**src/rtl/hazard_forward_ctrl.sv**
```systemverilog
// Hazard/forwarding controller for a 5-stage RISC-V pipeline: EX-stage bypass selects,
// load-use stall sequencing, data-memory freeze and a saturating stall-cycle counter.
module hazard_forward_ctrl #(
  parameter int NUM_SRC  = 2,
  parameter int AW       = 5,
  parameter int LOAD_LAT = 1,
  parameter int CNT_W    = 16
) (
  input  logic                   clk,
  input  logic                   rst,
  input  logic [NUM_SRC*AW-1:0]  rs_id,
  input  logic [NUM_SRC*AW-1:0]  rs_ex,
  input  logic [AW-1:0]          rd_ex,
  input  logic                   memread_ex,
  input  logic                   regwrite_ex,
  input  logic [AW-1:0]          rd_mem,
  input  logic                   regwrite_mem,
  input  logic [AW-1:0]          rd_wb,
  input  logic                   regwrite_wb,
  input  logic                   mem_busy,
  output logic [2*NUM_SRC-1:0]   fwd_sel,
  output logic                   stall,
  output logic                   bubble,
  output logic [CNT_W-1:0]       stall_cycles
);

  localparam int CW = $clog2(LOAD_LAT + 1);

  typedef enum logic [1:0] {RUN, LU_STALL, MEM_WAIT} state_t;

  state_t          state, state_nxt;
  logic [CW-1:0]   cnt, cnt_nxt;
  logic [NUM_SRC-1:0] id_match;
  logic            hz;

  for (genvar i = 0; i < NUM_SRC; i++) begin : g_src
    logic [AW-1:0] rs;
    logic [1:0]    sel;
    assign rs = rs_ex[i*AW +: AW];
    // MEM holds the youngest result, so it beats WB; x0 is hardwired zero
    always_comb begin
      sel = 2'b00;
      if (!rst && rs != '0) begin
        if (regwrite_mem && rd_mem == rs)     sel = 2'b10;
        else if (regwrite_wb && rd_wb == rs)  sel = 2'b01;
      end
    end
    assign fwd_sel[2*i +: 2] = sel;
    assign id_match[i] = (rs_id[i*AW +: AW] == rd_ex);
  end

  assign hz = memread_ex & regwrite_ex & (rd_ex != '0) & (|id_match);

  always_ff @(posedge clk or posedge rst) begin
    if (rst) begin
      state <= RUN;
      cnt   <= '0;
    end else begin
      state <= state_nxt;
      cnt   <= cnt_nxt;
    end
  end

  // MEM_WAIT with memory ready behaves exactly like RUN, so they share the decode
  always_comb begin
    state_nxt = state;
    cnt_nxt   = cnt;
    case (state)
      RUN, MEM_WAIT: begin
        if (mem_busy)
          state_nxt = MEM_WAIT;
        else if (hz && LOAD_LAT > 1) begin
          state_nxt = LU_STALL;
          cnt_nxt   = CW'(LOAD_LAT - 1);
        end else
          state_nxt = RUN;
      end
      LU_STALL: begin
        if (!mem_busy) begin
          if (cnt == CW'(1)) begin
            state_nxt = RUN;
            cnt_nxt   = '0;
          end else
            cnt_nxt = cnt - CW'(1);
        end
      end
      default: begin
        state_nxt = RUN;
        cnt_nxt   = '0;
      end
    endcase
  end

  always_comb begin
    stall  = 1'b0;
    bubble = 1'b0;
    if (!rst) begin
      case (state)
        RUN, MEM_WAIT: begin
          if (mem_busy)
            stall = 1'b1;
          else if (hz) begin
            stall  = 1'b1;
            bubble = 1'b1;
          end
        end
        LU_STALL: begin
          stall  = 1'b1;
          bubble = !mem_busy;
        end
        default: ;
      endcase
    end
  end

  always_ff @(posedge clk or posedge rst) begin
    if (rst)
      stall_cycles <= '0;
    else if (stall && stall_cycles != '1)
      stall_cycles <= stall_cycles + CNT_W'(1);
  end

endmodule
```
**config.mk**
```make
export PLATFORM = asap7
export DESIGN_NAME = hazard_forward_ctrl
export DESIGN_NICKNAME = d
export VERILOG_FILES = /design/src/rtl/hazard_forward_ctrl.sv
export SDC_FILE = /design/constraint.sdc
export NUM_CORES = 1
export LEC_CHECK = 0
export ABC_AREA = 1
export BUFFER_PORTS_ARGS = -buffer_cell BUFx2_ASAP7_75t_R
export CELL_PAD_IN_SITES_DETAIL_PLACEMENT = 1
export CELL_PAD_IN_SITES_GLOBAL_PLACEMENT = 2
export CORE_ASPECT_RATIO = 0.9
export CORE_MARGIN = 1
export CORE_UTILIZATION = 31
export CORNER = BC
export CTS_BUF_LIST = BUFx8_ASAP7_75t_R
export DETAILED_ROUTE_END_ITERATION = 16
export PLACE_DENSITY_LB_ADDON = 0.1
export SLEW_MARGIN = 20
export SYNTH_ARGS = -nofsm -noshare
export SYNTH_HDL_FRONTEND = slang
export SYNTH_SLANG_ARGS = --single-unit
```
**constraint.sdc**
```tcl
# times in ps, capacitances in fF
create_clock -name clk -period 307 [get_ports clk]
set_clock_uncertainty 20 [all_clocks]
set_input_delay 92.1 -clock clk [delete_from_list [all_inputs] [get_ports clk]]
set_output_delay 92.1 -clock clk [all_outputs]
set_load 0.5 [all_outputs]
```
**asap7_excerpts/config.mk**
```make
# Excerpt of asap7/config.mk
# The design's config.mk overrides what is set with ?=.
export DONT_USE_CELLS          = *x1p*_ASAP7* *xp*_ASAP7*
export DONT_USE_CELLS          += SDF* ICG*
export PLACE_DENSITY ?= 0.60
export MIN_ROUTING_LAYER       ?= M2
export MIN_CLK_ROUTING_LAYER   ?= M4
export MAX_ROUTING_LAYER       ?= M7
```
**asap7_excerpts/tech.lef**
```lef
# Excerpt of asap7/lef/asap7_tech_1x_201209.lef
LAYER M2
  TYPE ROUTING ;
  DIRECTION HORIZONTAL ;
  WIDTH 0.018 ;
  PITCH 0.045 0.036 ;
END M2
LAYER M3
  TYPE ROUTING ;
  DIRECTION VERTICAL ;
  PITCH 0.036 ;
  WIDTH 0.018 ;
END M3
LAYER M4
  TYPE ROUTING ;
  DIRECTION HORIZONTAL ;
  PITCH 0.048 ;
  WIDTH 0.024 ;
END M4
LAYER M5
  TYPE ROUTING ;
  DIRECTION VERTICAL ;
  PITCH 0.048 ;
  WIDTH 0.024 ;
END M5
LAYER M6
  TYPE ROUTING ;
  DIRECTION HORIZONTAL ;
  PITCH 0.064 ;
  WIDTH 0.032 ;
END M6
LAYER M7
  TYPE ROUTING ;
  DIRECTION VERTICAL ;
  PITCH 0.064 ;
  WIDTH 0.032 ;
  TYPE ROUTING ;
  DIRECTION VERTICAL ;
END M7
# Excerpt of asap7/lef/asap7sc7p5t_28_R_1x_220121a.lef
SITE asap7sc7p5t
  CLASS CORE ;
  SIZE 0.054 BY 0.270 ;
END asap7sc7p5t
```
**asap7_excerpts/setRC.tcl**
```tcl
# Excerpt of asap7/setRC.tcl
# kohm/um and fF/um, for estimates until the routed wires are extracted.
set_layer_rc -layer M2 -resistance 4.62311E-02 -capacitance 1.84542E-01
set_layer_rc -layer M3 -resistance 3.63251E-02 -capacitance 1.53955E-01
set_layer_rc -layer M4 -resistance 2.03083E-02 -capacitance 1.89434E-01
set_layer_rc -layer M5 -resistance 1.93005E-02 -capacitance 1.71593E-01
set_layer_rc -layer M6 -resistance 1.18619E-02 -capacitance 1.76146E-01
set_layer_rc -layer M7 -resistance 1.25311E-02 -capacitance 1.47030E-01
set_wire_rc -signal -resistance 3.23151E-02 -capacitance 1.73323E-01
set_wire_rc -clock -resistance 5.13971E-02 -capacitance 1.44549E-01
```
**asap7_excerpts/cells.lib**
```liberty
/* An excerpt, not the whole library; the values are those that the flow read. Cells: for some kinds
   of gate, the type with the most total area after synthesis of run 1. It also covers part of the
   worst setup path after layout of run 1. Some of that path's arcs have their delay table, with
   only the index points near the path's slews and loads. The other tables are samples, cut to their
   first index points. Units and nominal conditions, the same in each file, are given once. Other
   cells, attributes and tables are omitted. */
/* asap7/lib/NLDM/asap7sc7p5t_INVBUF_RVT_FF_nldm_220122.lib.gz */
library (asap7sc7p5t_INVBUF_RVT_FF_nldm_211120) {
  delay_model : table_lookup;
  capacitive_load_unit (1,ff);
  leakage_power_unit : "1pW";
  time_unit : "1ps";
  voltage_unit : "1V";
  nom_temperature : 0;
  nom_voltage : 0.77;
  operating_conditions (PVT_0P77V_0C) {
    process : 1;
    temperature : 0;
    voltage : 0.77;
  }
  lu_table_template (delay_template_7x7_x1) {
    variable_1 : input_net_transition;
    variable_2 : total_output_net_capacitance;
  }
  cell (BUFx3_ASAP7_75t_R) {
    area : 0.08748;
    pin (Y) {
      direction : output;
      function : "A";
      timing () {
        related_pin : "A";
        timing_sense : positive_unate;
        timing_type : combinational;
        cell_fall (delay_template_7x7_x1) {
          index_1 ("10, 20");
          index_2 ("1.44, 2.88, 5.76");
          values ( \
            "13.7892, 15.4008, 18.1104", \
            "16.8735, 18.4813, 21.196" \
          );
        }
      }
    }
    pin (A) {
      direction : input;
      capacitance : 0.693513;
      rise_capacitance : 0.693366;
      fall_capacitance : 0.693513;
    }
  }
}
/* asap7/lib/NLDM/asap7sc7p5t_OA_RVT_FF_nldm_211120.lib.gz */
library (asap7sc7p5t_OA_RVT_FF_nldm_211120) {
  lu_table_template (delay_template_7x7_x1) {
    variable_1 : input_net_transition;
    variable_2 : total_output_net_capacitance;
  }
  cell (OAI21x1_ASAP7_75t_R) {
    area : 0.11664;
    pin (Y) {
      direction : output;
      function : "(!A1 * !A2) + (!B)";
      timing () {
        related_pin : "A1";
        timing_sense : negative_unate;
        timing_type : combinational;
        cell_rise (delay_template_7x7_x1) {
          index_1 ("10, 20");
          index_2 ("2.88, 5.76");
          values ( \
            "14.7337, 22.0504", \
            "17.9575, 25.3339" \
          );
        }
      }
    }
    pin (A1) {
      direction : input;
      capacitance : 1.23921;
      rise_capacitance : 1.23921;
      fall_capacitance : 1.22492;
    }
    pin (A2) {
      direction : input;
      capacitance : 1.07892;
      rise_capacitance : 1.07761;
      fall_capacitance : 1.07892;
    }
    pin (B) {
      direction : input;
      capacitance : 1.37889;
      rise_capacitance : 1.37827;
      fall_capacitance : 1.37889;
    }
  }
}
/* asap7/lib/NLDM/asap7sc7p5t_SIMPLE_RVT_FF_nldm_211120.lib.gz */
library (asap7sc7p5t_SIMPLE_RVT_FF_nldm_250407) {
  lu_table_template (delay_template_7x7) {
    variable_1 : input_net_transition;
    variable_2 : total_output_net_capacitance;
  }
  power_lut_template (power_template_7x7) {
    variable_1 : input_transition_time;
    variable_2 : total_output_net_capacitance;
  }
  cell (NAND2x1_ASAP7_75t_R) {
    area : 0.08748;
    pin (Y) {
      direction : output;
      function : "(!A) + (!B)";
      timing () {
        related_pin : "B";
        timing_sense : negative_unate;
        timing_type : combinational;
        cell_rise (delay_template_7x7) {
          index_1 ("10, 20");
          index_2 ("0.72, 1.44");
          values ( \
            "7.80387, 9.91639", \
            "10.0462, 12.84" \
          );
        }
      }
    }
    pin (A) {
      direction : input;
      capacitance : 1.07898;
      rise_capacitance : 1.07898;
      fall_capacitance : 1.04531;
    }
    pin (B) {
      direction : input;
      capacitance : 1.08055;
      rise_capacitance : 1.07894;
      fall_capacitance : 1.08055;
    }
  }
  cell (NAND2x2_ASAP7_75t_R) {
    area : 0.1458;
    cell_leakage_power : 146.047;
    leakage_power () {
      value : 146.047;
    }
    pin (Y) {
      direction : output;
      function : "(!A) + (!B)";
    }
    pin (A) {
      direction : input;
      capacitance : 2.09909;
      rise_capacitance : 2.09909;
      fall_capacitance : 2.03619;
    }
    pin (B) {
      direction : input;
      capacitance : 2.22176;
      rise_capacitance : 2.21795;
      fall_capacitance : 2.22176;
    }
  }
  cell (NOR2x1_ASAP7_75t_R) {
    area : 0.08748;
    pin (Y) {
      direction : output;
      function : "(!A * !B)";
      timing () {
        related_pin : "B";
        timing_sense : negative_unate;
        timing_type : combinational;
        cell_fall (delay_template_7x7) {
          index_1 ("5, 10, 20");
          index_2 ("0.72, 1.44, 2.88, 5.76");
          values ( \
            "5.76459, 7.58798, 11.061, 17.8188", \
            "7.09374, 9.07232, 12.5792, 19.3799", \
            "8.81029, 11.4265, 15.6103, 22.5113" \
          );
        }
      }
    }
    pin (A) {
      direction : input;
      capacitance : 1.08944;
      rise_capacitance : 1.05275;
      fall_capacitance : 1.08944;
    }
    pin (B) {
      direction : input;
      capacitance : 1.10419;
      rise_capacitance : 1.10419;
      fall_capacitance : 1.10223;
    }
  }
  cell (XNOR2x2_ASAP7_75t_R) {
    area : 0.16038;
    cell_leakage_power : 154.365;
    leakage_power () {
      value : 154.365;
    }
    pin (Y) {
      direction : output;
      function : "(A * B) + (!A * !B)";
      internal_power () {
        related_pin : "B";
        rise_power (power_template_7x7) {
          index_1 ("5, 10, 20");
          index_2 ("1.44, 2.88");
          values ( \
            "1.28126, 1.30148", \
            "1.26902, 1.28803", \
            "1.2616, 1.28099" \
          );
        }
      }
    }
    pin (A) {
      direction : input;
      capacitance : 1.08224;
      rise_capacitance : 1.07583;
      fall_capacitance : 1.08224;
    }
    pin (B) {
      direction : input;
      capacitance : 1.01434;
      rise_capacitance : 1.01434;
      fall_capacitance : 0.918217;
    }
  }
  cell (XOR2x2_ASAP7_75t_R) {
    area : 0.16038;
    pin (Y) {
      direction : output;
      function : "(A * !B) + (!A * B)";
      timing () {
        related_pin : "A";
        timing_sense : non_unate;
        timing_type : combinational;
        cell_rise (delay_template_7x7) {
          index_1 ("5, 10, 20");
          index_2 ("1.44, 2.88, 5.76");
          values ( \
            "23.4709, 26.0977, 30.5693", \
            "24.9618, 27.5928, 32.0635", \
            "27.5547, 30.1879, 34.6614" \
          );
        }
      }
    }
    pin (A) {
      direction : input;
      capacitance : 0.995826;
      rise_capacitance : 0.918719;
      fall_capacitance : 0.995826;
    }
    pin (B) {
      direction : input;
      capacitance : 1.08174;
      rise_capacitance : 1.08174;
      fall_capacitance : 1.0752;
    }
  }
}
/* asap7/lib/NLDM/asap7sc7p5t_SEQ_RVT_FF_nldm_220123.lib */
library (asap7sc7p5t_SEQ_RVT_FF_nldm_220123) {
  power_lut_template (passive_power_template_7x1) {
    variable_1 : input_transition_time;
  }
  cell (DFFASRHQNx1_ASAP7_75t_R) {
    area : 0.37908;
    leakage_power () {
      value : 190.671;
    }
    pin (QN) {
      direction : output;
      function : "IQN";
    }
    pin (CLK) {
      direction : input;
      capacitance : 0.503152;
      rise_capacitance : 0.503152;
      fall_capacitance : 0.502958;
      internal_power () {
        when : "(!D * !RESETN * !SETN * !QN)";
        rise_power (passive_power_template_7x1) {
          index_1 ("5, 10, 20");
          values ( \
            "0.3345, 0.32966, 0.324972" \
          );
        }
      }
    }
    pin (D) {
      direction : input;
      capacitance : 0.623429;
      rise_capacitance : 0.623429;
      fall_capacitance : 0.620511;
    }
    pin (RESETN) {
      direction : input;
      capacitance : 0.802909;
      rise_capacitance : 0.802909;
      fall_capacitance : 0.800303;
    }
    pin (SETN) {
      direction : input;
      capacitance : 1.16446;
      rise_capacitance : 1.16211;
      fall_capacitance : 1.16446;
    }
    ff (IQN,IQNN) {
      clear : "!SETN";
      clocked_on : "CLK";
      next_state : "!D";
      preset : "!RESETN";
    }
  }
}
```
# Use of the excerpt's cells after synthesis of run 1

Cells by type:

| library cell                  | count | area of all instances (um^2) |
|---|---|---|
| DFFASRHQNx1                   | 16    | 6.065 |
| XNOR2x2                       | 21    | 3.368 |
| XOR2x2                        | 21    | 3.368 |
| NAND2x2                       | 19    | 2.770 |
| NOR2x1                        | 22    | 1.925 |
| OAI21x1                       | 14    | 1.633 |
| NAND2x1                       | 14    | 1.225 |
| types not in the excerpt (18) | 61    | 5.701 |
| total                         | 188   | 26.054 |

# Slew, load and delay along the final worst setup path of run 1

Loads are pin plus wire capacitance. Wire resistance can move a delay away from a plain table lookup.

Path type: input-to-output
Arrival at the input port: 92.1 ps

Arcs:

| library cell | timing arc | edge in and out | input wire delay (ps) | input transition (ps) | load (fF) | cell delay (ps) |
|---|---|---|---|---|---|---|
| BUFx2        | A->Y       | fall->fall      | 0.1                   | 0.2                   | 1.15      | 11.4 |
| XOR2x2       | A->Y       | fall->rise      | 0.1                   | 6.2                   | 1.17      | 23.3 |
| NOR2x1       | B->Y       | rise->fall      | 0.1                   | 8.1                   | 2.05      | 9.9 |
| NAND2x1      | B->Y       | fall->rise      | 0.3                   | 14.8                  | 1.20      | 10.4 |
| NOR2x1       | B->Y       | rise->fall      | 0.1                   | 12.7                  | 1.28      | 9.2 |
| OAI21x1      | A1->Y      | fall->rise      | 0.1                   | 11.2                  | 3.17      | 15.8 |
| NAND2x1      | A->Y       | rise->fall      | 0.2                   | 24.3                  | 1.75      | 10.6 |
| BUFx3        | A->Y       | fall->fall      | 0.2                   | 13.9                  | 0.66      | 14.1 |

Arrival time: 198.0 ps
Required time: 194.9 ps
Slack: -3.1 ps

==> summary.md, run 1 <==
| Metric | Value |
|---|---|
| Outcome | finished, violations left |
| Failing checks | setup timing |
| Via/cell ratio | 5.42 |
| Max-slew violation count | 0 |
| Fmax | 3220 MHz |
| Global placement routability congestion | 0.556 |
| Post-Syn Instances | 188 |
| Rel. slew slack | 0.869 |
| Reg with most FFs | stall_cycles |
| Sink Count | 16 |
| Pin count of the biggest net entering global routing | 19 |
| Vias | 1903 |
| Clock root cell | BUFx8 |
| FF+latch count, synth | 16 |
| Setup violators final | 2 |
| Vias in the first global route | 1983 |
| Layout cell share with drive strength beyond 1 | 0.561 |
| Detailed-placement wirelength estimate | 467 um |
| Final period utilization | 1.01 |
| Worst Setup Start Kind | input pin |
| Die area | 125 um^2 |
| Max FFs per register | 16 |
| Iter 0 DRT Violations | 28 |
| Crit path time final | 310 ps |
| Max cap viols | 0 |
| IO Port Bufs | 63 |
| Hold path start | stall_cycles[11] |
| Leading cell type in the layout, fill and taps excluded | BUFx2 |
| # H-tree levels | 1 |
| Pwr/cell area | 9700 nW/um^2 |
| Syn-to-layout area delta | 41.8% |
| Post-synth ARST share | 1.00 |
| Ys flop type | DFFASRHQNx1 |
| Top-Level Pins | 64 |
| Final hold viol count | 0 |
| Num CTS Buffers | 3 |
| Post-synthesis sequential area ratio | 0.233 |
| Yosys warns | 1 |
| Global-route wire length before repair | 904 um |
| Setup repair after global routing missed its margin | true |
| Placed Instances | 344 |
| Final worst slack | -3.09 ps |
| Total negative slack | -3.95 ps |
| Initial Util | 0.324 |
| Crit path DAT | 198 ps |
| Biggest regs | stall_cycles x16 |
| Antenna cells | 0 |
| Filler cells | 531 |
| Worst endpoint required time | 195 ps |
| Post-route ant nets | 0 |
| DRC errors left | 0 |
| Nets | 332 |
| Commonest non-fill, non-tap cells in the layout | BUFx2, BUFx3, NOR2x1 |
| Post-Syn Area | 26.1 um^2 |
| Gr ovfl total | 0 |
| Syn avg cell area | 0.139 um^2 |
| Clk buf depth | 2 |
| CTS clk-pin slew, worst paths | 11 ps |
| WL final | 542 um |
| Finished Core Util | 0.459 |
| Unique masters post-synth | 25 |
| WL/cell | 1.54 um |
| Core footprint | 80.5 um^2 |
| Chip Width | 11.7 um |
| Pleak | 23.6 nW |
| First-pass DRT Iterations | 2 |
| Die height | 10.7 um |
| Cell Rows | 31 |
| CP startpoint | rs_id[4] |
| Reg-to-reg critical path startpoint | stall_cycles[1] |
| Crit Path Class | in2out |
| Crit path max fanout | 3 |
| Hold Path Class | reg2reg |
| Crit path capture type | output pin |
| Clk Latency, worst-skew pair | 34 ps |
| Post-route insts no fill | 351 |
| Total GRT Usage | 0.0565 |
| VDD IR max | 3080 uV |
| Slew @ Worst Pin | 42.0 ps |
| CTS tree | built |
| Pre-CTS WS | -12.0 ps |
## cell type report
type,count,area [um^2],share of cell area
Multi-Input combinational cell,146,18.7,0.505
Timing Repair Buffer,85,8.00,0.217
Sequential cell,16,6.07,0.164
Tap cell,62,1.81,0.0489
Inverter,22,1.01,0.0272
Clock buffer,4,0.700,0.0189
Tie cell,16,0.700,0.0189
## cells in the mapped netlist, types with 3 or more instances
library cell / count / area (um^2)
XOR2x2: 21 / 3.37
AND2x2: 5 / 0.437
NAND2x2: 19 / 2.77
XNOR2x2: 21 / 3.37
NAND2x1: 14 / 1.22
NOR2x1: 22 / 1.92
DFFASRHQNx1: 16 / 6.07
OAI21x1: 14 / 1.63
INVx1: 21 / 0.919
NAND3x1: 5 / 0.802
AND4x1: 7 / 0.714
AOI21x1: 4 / 0.467
AO21x1: 3 / 0.262
## worst paths after layout
path                            cells past startpoint  slack, ps          endpoint
max in group asynchronous                           3        197   stall_cycles[0]
min in group asynchronous                           3         54   stall_cycles[7]
worst max-delay path                                8         -3             stall
worst min register to register                      3         31  stall_cycles[11]
worst max register to register                      9         60  stall_cycles[11]
worst min-delay path                                3         31  stall_cycles[11]
## where the power goes
part	total (W)	internal, W	switching [W]
logic	0.000183	0.000103	0.0000800
clock network	0.0000877	0.0000588	0.0000289
registers	0.0000882	0.0000723	0.0000158
total	0.000358	0.000234	0.000125
## metal layers
metal  wire length, um  vias up  GRT usage  part of all wire
M7                   0        -          0                 0
M2                 222      996      0.122              0.41
M3                 243       90      0.108              0.45
M1                   -      778          -                 -
M6                   0        0          0                 0
M5                  32        0     0.0195             0.059
M4                  44       39     0.0254             0.081
## through the flow
step | hold WS (ps) | power [W] | cell area [um^2]
floorplan | 28.3 | 0.000216 | 26.7
global placement | 30.8 | 0.000264 | 34.6
detailed placement | 31.1 | 0.000265 | 34.6
CTS | 31.4 | 0.000359 | 36.4
global route | 33.6 | 0.000373 | 36.9
finish | 31.0 | 0.000358 | 36.9
## critical path, stage by stage
cell and delay [ps]:
BUFx2 11, XOR2x2 23, NOR2x1 10, NAND2x1 10, NOR2x1 9, OAI21x1 16, NAND2x1 11, BUFx3 14
## logic make-up (layout without fill, tap and decap cells)
family | after synthesis | in the layout | synth area share
and+or+nand+nor | 82 | 82 | 0.363
xor gates and xnor gates | 42 | 42 | 0.259
buffers and inverters | 25 | 111 | 0.0492
AOI/OAI and AO/OA | 22 | 22 | 0.0946
DFF | 16 | 16 | 0.233
other | 1 | 16 | 0.00168
## timing repair
item / CTS / global route
hold buffers: 0 / 0
setup buffers: 3 / 0
setup endpoints to repair: 3 / 5
resized for setup: 34 / 18
pin swaps: 21 / 10
(Power assumes the default switching activity.)
==> run 2, diff against run 1 <==
- CORE_UTILIZATION: 31 -> 34
- clock period: 307 -> 290 ps (I/O delays scaled with it)
==> summary.md, run 2 (synthesis gave the netlist of run 1 again) <==
| Metric | Value |
|---|---|
| Clk Latency, worst-skew pair | 34 ps (about the same) |
| Reg with most FFs | stall_cycles |
| Die area | 116 um^2 (-7.3%) |
| Crit Path Class | in2out |
| Failing checks | setup timing |
| Total negative slack | -19.6 ps (-15.7 ps) |
| Pleak | 25.1 nW (+6.4%) |
| Pin count of the biggest net entering global routing | 17 (-2) |
| Fin Hold WS | 31.1 ps (+0.0488 ps) |
| WL M2 | 222 um (unchanged) |
| Reg2Reg Setup Slack | 46 ps (-14 ps) |
| Num CTS Buffers | 3 (unchanged) |
| Rel. slew slack | 0.863 (-0.00581) |
| Gr ovfl total | 0 (unchanged) |
| Layout cell share with drive strength beyond 1 | 0.565 (+0.00451) |
| Max cap viols | 0 (unchanged) |
| M4 wire length | 39 um (-11%) |
| R2R cell count | 9 (unchanged) |
| VDD IR max | 2900 uV (-5.7%) |
| Biggest regs | stall_cycles x16 |
| Crit path capture type | output pin |
| DRC errors left | 0 (unchanged) |
| CTS clk-pin slew, worst paths | 11 ps (about the same) |
| Antenna cells | 0 (unchanged) |
| Core footprint | 74.4 um^2 (-7.6%) |
| WL/cell | 1.57 um (+1.9%) |
| Die height | 10.3 um (-3.7%) |
| Worst endpoint required time | 183 ps (-12 ps) |
| Sink Count | 16 (unchanged) |
| Slew @ Worst Pin | 43.9 ps (+1.86 ps) |
| Leading cell type in the layout, fill and taps excluded | BUFx3 |
| Worst hold endpoint | stall_cycles[11] |
| Chip Width | 11.2 um (-3.7%) |
| CTS tree | built |
| Reg-to-reg critical path startpoint | stall_cycles[1] |
| Crit path DAT | 193 ps (-5 ps) |
| Worst Setup Start Kind | input pin |
| Syn-to-layout area delta | 46.6% |
| Vias | 1879 (-1.3%) |
| Cell Rows | 30 (-3.2%) |
| Hold Path Class | reg2reg |
| Final worst slack | -10.4 ps (-7.33 ps) |
| Global-route wire length before repair | 915 um (+1.2%) |
| Outcome | finished, violations left |
| Nets | 335 (+0.90%) |
| Hold path depth | 3 (unchanged) |
| Iter 0 DRT Violations | 16 (-43%) |
| Commonest non-fill, non-tap cells in the layout | BUFx3, BUFx2, NOR2x1 |
| Post-route ant nets | 0 (unchanged) |
| # H-tree levels | 1 (unchanged) |
| Initial Util | 0.350 (+0.0265) |
| First-pass DRT Iterations | 2 (unchanged) |
| Max FFs per register | 16 (unchanged) |
| Clk buf depth | 2 (unchanged) |
| Setup violators final | 4 (+2) |
| Hold path start | stall_cycles[11] |
| Via/cell ratio | 5.34 (-1.5%) |
| Clock root cell | BUFx8 |
| Total GRT Usage | 0.0610 (+0.00454) |
| Post-route insts no fill | 352 (+0.28%) |
| Crit path time final | 300 ps |
| Top-Level Pins | 64 (unchanged) |
| Crit path max fanout | 3 (unchanged) |
| Global placement routability congestion | 0.538 (-3.3%) |
| Pwr/cell area | 10100 nW/um^2 (+4.3%) |
| Final period utilization | 1.04 |
| Max-slew violation count | 0 (unchanged) |
| Vias in the first global route | 2051 (+3.4%) |
| Final hold viol count | 0 (unchanged) |
| Setup repair after global routing missed its margin | true |
| Reg2reg end | stall_cycles[9] |
| Tot Pwr | 0.000386 W (+7.8%) |
| Routed wl M3 | 260 um (+7.0%) |
| Finished Core Util | 0.514 (+0.0543) |
| Filler cells | 549 (+3.4%) |
| IO Port Bufs | 63 (unchanged) |
| Placed Instances | 345 (+0.29%) |
| Detailed-placement wirelength estimate | 472 um (+0.88%) |
| Fmax | 3330 MHz |
| WL final | 554 um (+2.2%) |
-- run 2: changes by cell type in the layout (fill, tap and decap cells not counted), sizes merged --
| cell | before | now |
|---|---|---|
| BUF | 89 | 92 |
-- run 2: layer usage --
metal | share of wire | GRT usage
M7 | 0 | 0
M6 | 0 | 0
M5 | 0.058 | 0.0209
M4 | 0.070 | 0.0254
M3 | 0.47 | 0.121
M2 | 0.40 | 0.129
-- run 2: worst max-delay path: stages --
cell and delay [ps]:
BUFx6f 10, XOR2x2 24, NOR2x1 10, NAND2x1 12
NOR2x1 9, OAI21x1 15, NAND2x1 11, BUFx3 14
-- run 2: what timing repair did --
action | in CTS | in global routing
setup endpoints to repair | 6 | 6
resized for setup | 60 | 17
hold buffers | 0 | 0
pin swaps | 27 | 24
endpoints found under the hold margin | 0 | 0
setup buffers | 2 | 1
-- run 2: worst max-delay path by stage --
stage | startpoint | to | slack (ps) | depth (start not counted)
global route | rd_ex[2] | stall | -16 | 8
floorplan | rst | stall | 3 | 6
finish | rd_ex[2] | stall | -10 | 8
CTS | rd_ex[0] | stall | -10 | 8
detailed placement | rd_ex[0] | stall | -16 | 8
global placement | rd_ex[3] | stall | -15 | 8
-- run 2: stage by stage --
stage / cell area (um^2) / setup WS (ps)
after CTS: 37.4 / -10.2
after global placement: 34.8 / -14.8
after floorplan: 26.7 / 3.06
after global routing: 38.2 / -15.9
after detailed placement: 34.8 / -16.3
final: 38.2 / -10.4
-- run 2: cell type report --
type | instances | area (um^2) | share of cell area
clock buffers | 4 | 0.700 | 0.0183
inverters | 22 | 1.01 | 0.0263
multi-input cells | 146 | 18.7 | 0.489
flip-flops and latches | 16 | 6.07 | 0.159
well taps | 60 | 1.75 | 0.0458
tie cells | 16 | 0.700 | 0.0183
repair buffers | 88 | 9.30 | 0.244
-- run 2: where the power goes --
group / internal, W / switching, W / leakage (nW)
clock network: 0.0000622 / 0.0000308 / 0.609
logic: 0.000115 / 0.0000855 / 22.8
registers: 0.0000765 / 0.0000165 / 1.67
total: 0.000253 / 0.000133 / 25.1
==> run 3, diff against run 2 <==
--- a/config.mk
+++ b/config.mk
@@ -8,4 +8,5 @@
 export ABC_AREA = 1
 export BUFFER_PORTS_ARGS = -buffer_cell BUFx2_ASAP7_75t_R
+export CAP_MARGIN = 25
 export CELL_PAD_IN_SITES_DETAIL_PLACEMENT = 1
 export CELL_PAD_IN_SITES_GLOBAL_PLACEMENT = 2
--- a/constraint.sdc
+++ b/constraint.sdc
@@ -4,3 +4,3 @@
 set_input_delay 87 -clock clk [delete_from_list [all_inputs] [get_ports clk]]
 set_output_delay 87 -clock clk [all_outputs]
-set_load 0.5 [all_outputs]
+set_load 2 [all_outputs]
==> summary.md, run 3 (synthesis gave the netlist of run 1 again) <==
| Metric | Value |
|---|---|
| Clk Latency, worst-skew pair | 33 ps (about the same) |
| Global-route wire length before repair | 915 um (unchanged) |
| Die area | 116 um^2 (unchanged) |
| Fin Hold WS | 30.9 ps (-0.221 ps) |
| Reg-to-reg critical path startpoint | stall_cycles[1] |
| Switching pwr | 0.000139 W (+4.6%) |
| Gr ovfl total | 0 (unchanged) |
| Cell Rows | 30 (unchanged) |
| First-pass DRT Iterations | 2 (unchanged) |
| IO Port Bufs | 63 (unchanged) |
| Filler cells | 526 (-4.2%) |
| Placed Instances | 343 (-0.58%) |
| Chip Width | 11.2 um (unchanged) |
| Rel. slew slack | 0.866 (+0.00346) |
| Crit Path Class | in2out |
| Commonest non-fill, non-tap cells in the layout | BUFx3, BUFx2, NOR2x1 |
| CTS tree | built |
| Post-route ant nets | 0 (unchanged) |
| Final hold viol count | 0 (unchanged) |
| Tot Pwr | 0.000376 W (-2.7%) |
| Detailed-placement wirelength estimate | 482 um (+2.1%) |
| Max cap viols | 0 (unchanged) |
| Crit path time final | 302 ps (+1.42 ps) |
| Pleak | 24.7 nW (-1.8%) |
| Worst endpoint required time | 183 ps (about the same) |
| # H-tree levels | 1 (unchanged) |
| Setup violators final | 6 (+2) |
| Die height | 10.3 um (unchanged) |
| Clock root cell | BUFx8 |
| Pre-CTS WS | -19.2 ps (-2.97 ps) |
| Slew @ Worst Pin | 42.8 ps (-1.11 ps) |
| Via/cell ratio | 5.47 (+2.5%) |
| Crit path max fanout | 3 (unchanged) |
| Layout cell share with drive strength beyond 1 | 0.557 (-0.00758) |
| Vias in the first global route | 2029 (-1.1%) |
| Sink Count | 16 (unchanged) |
| Clk buf depth | 2 (unchanged) |
| Reg with most FFs | stall_cycles |
| Pin count of the biggest net entering global routing | 17 (unchanged) |
| Final worst slack | -11.8 ps (-1.42 ps) |
| Top-Level Pins | 64 (unchanged) |
| VDD IR max | 3070 uV (+5.7%) |
| Worst Setup Start Kind | input pin |
| Failing checks | setup timing |
| Final period utilization | 1.04 (+0.00491) |
| Vias | 1899 (+1.1%) |
| Crit path capture type | output pin |
| Net Sw Frac | 0.370 (+0.0260) |
| CTS clk-pin slew, worst paths | 10 ps (about the same) |
| Leading cell type in the layout, fill and taps excluded | BUFx3 |
| Combinational power share | 0.550 (+0.032) |
| Iter 0 DRT Violations | 30 (+14) |
| WL final | 571 um (+3.1%) |
| Internal Power | 0.000237 W (-6.6%) |
| WL/cell | 1.65 um (+4.6%) |
| Hold path start | stall_cycles[11] |
| Multi-input gate area | 18.7 um^2 (unchanged) |
| Syn-to-layout area delta | 44.5% |
| Setup repair after global routing missed its margin | true |
| Total GRT Usage | 0.0615 (+0.000489) |
| Pwr/cell area | 9980 nW/um^2 (-1.3%) |
| Num CTS Buffers | 3 (unchanged) |
| Post-route insts no fill | 347 (-1.4%) |
| Initial Util | 0.350 (unchanged) |
| Outcome | finished, violations left |
| Biggest regs | stall_cycles x16 |
| Reg area | 6.07 um^2 (unchanged) |
| Hold Path Class | reg2reg |
| Core footprint | 74.4 um^2 (unchanged) |
| Crit path DAT | 195 ps (about the same) |
| CP startpoint | rd_ex[0] |
| Global placement routability congestion | 0.543 (+0.95%) |
| CTS Hold Bufs | 0 (unchanged) |
| Max FFs per register | 16 (unchanged) |
| Part of the power in registers | 0.248 (+0.007) |
| Antenna cells | 0 (unchanged) |
| Max-slew violation count | 0 (unchanged) |
| Nets | 331 (-1.2%) |
| Clk pwr share | 0.202 (-0.039) |
| DRC errors left | 0 (unchanged) |
| Fmax | 3310 MHz (-0.47%) |
[run 3: path summary, 6_finish.rpt]
kind / end / slack (ps) / depth (start not counted)
worst min register to register: stall_cycles[11] / 31 / 3
min in group asynchronous: stall_cycles[8] / 68 / 4
worst max register to register: stall_cycles[6] / 47 / 9
worst min-delay path: stall_cycles[11] / 31 / 3
worst max-delay path: stall / -12 / 8
max in group asynchronous: stall_cycles[12] / 169 / 4
[run 3: per-stage QoR]
| stage | cell area (um^2) | TNS, ps | util |
|---|---|---|---|
| 2_1_floorplan | 26.7 | 0 | - |
| 5_1_grt | 37.6 | -49.4 | 0.506 |
| 3_5_place_dp | 34.7 | -69.0 | 0.467 |
| 6_report | 37.6 | -29.5 | 0.506 |
| 4_1_cts | 37.1 | -41.9 | 0.499 |
| 3_3_place_gp | 34.7 | -63.1 | 0.467 |
[run 3: layout make-up]
cell class / count / area share
tie: 16 / 0.0186
inverter: 22 / 0.0271
sequential: 16 / 0.161
clock buffer: 3 / 0.0139
timing repair buffer: 84 / 0.237
multi-input combinational: 146 / 0.496
tap: 60 / 0.0465
[run 3: what timing repair did]
item,CTS,global route
pin swaps,30,19
setup buffers,1,0
endpoints found under the setup margin,6,6
cloned,0,0
resized for setup,63,12
[run 3: critical path, cell delays in order]
cell and delay, ps:
BUFx6f 10, XOR2x2 24, NOR2x1 11, NAND2x1 10
NOR2x1 10, OAI21x1 16, NAND2x1 10, BUFx3 16
[run 3: layer usage]
layer,wire length [um],vias to the layer above,global-route usage
M1,-,775,-
M2,237,1007,0.136
M3,262,77,0.118
M4,37,40,0.0254
M5,34,0,0.0202
M6,0,0,0
M7,0,-,0
[run 3: power by group through the flow]
stage | clock network [W] | registers [W] | logic, W
4_1_cts | 0.0000769 | 0.0000935 | 0.000206
5_1_grt | 0.0000788 | 0.0000948 | 0.000216
2_1_floorplan | 0 | 0.0000930 | 0.000144
6_report | 0.0000759 | 0.0000933 | 0.000207
3_5_place_dp | 0 | 0.0000948 | 0.000195
3_3_place_gp | 0 | 0.0000944 | 0.000194
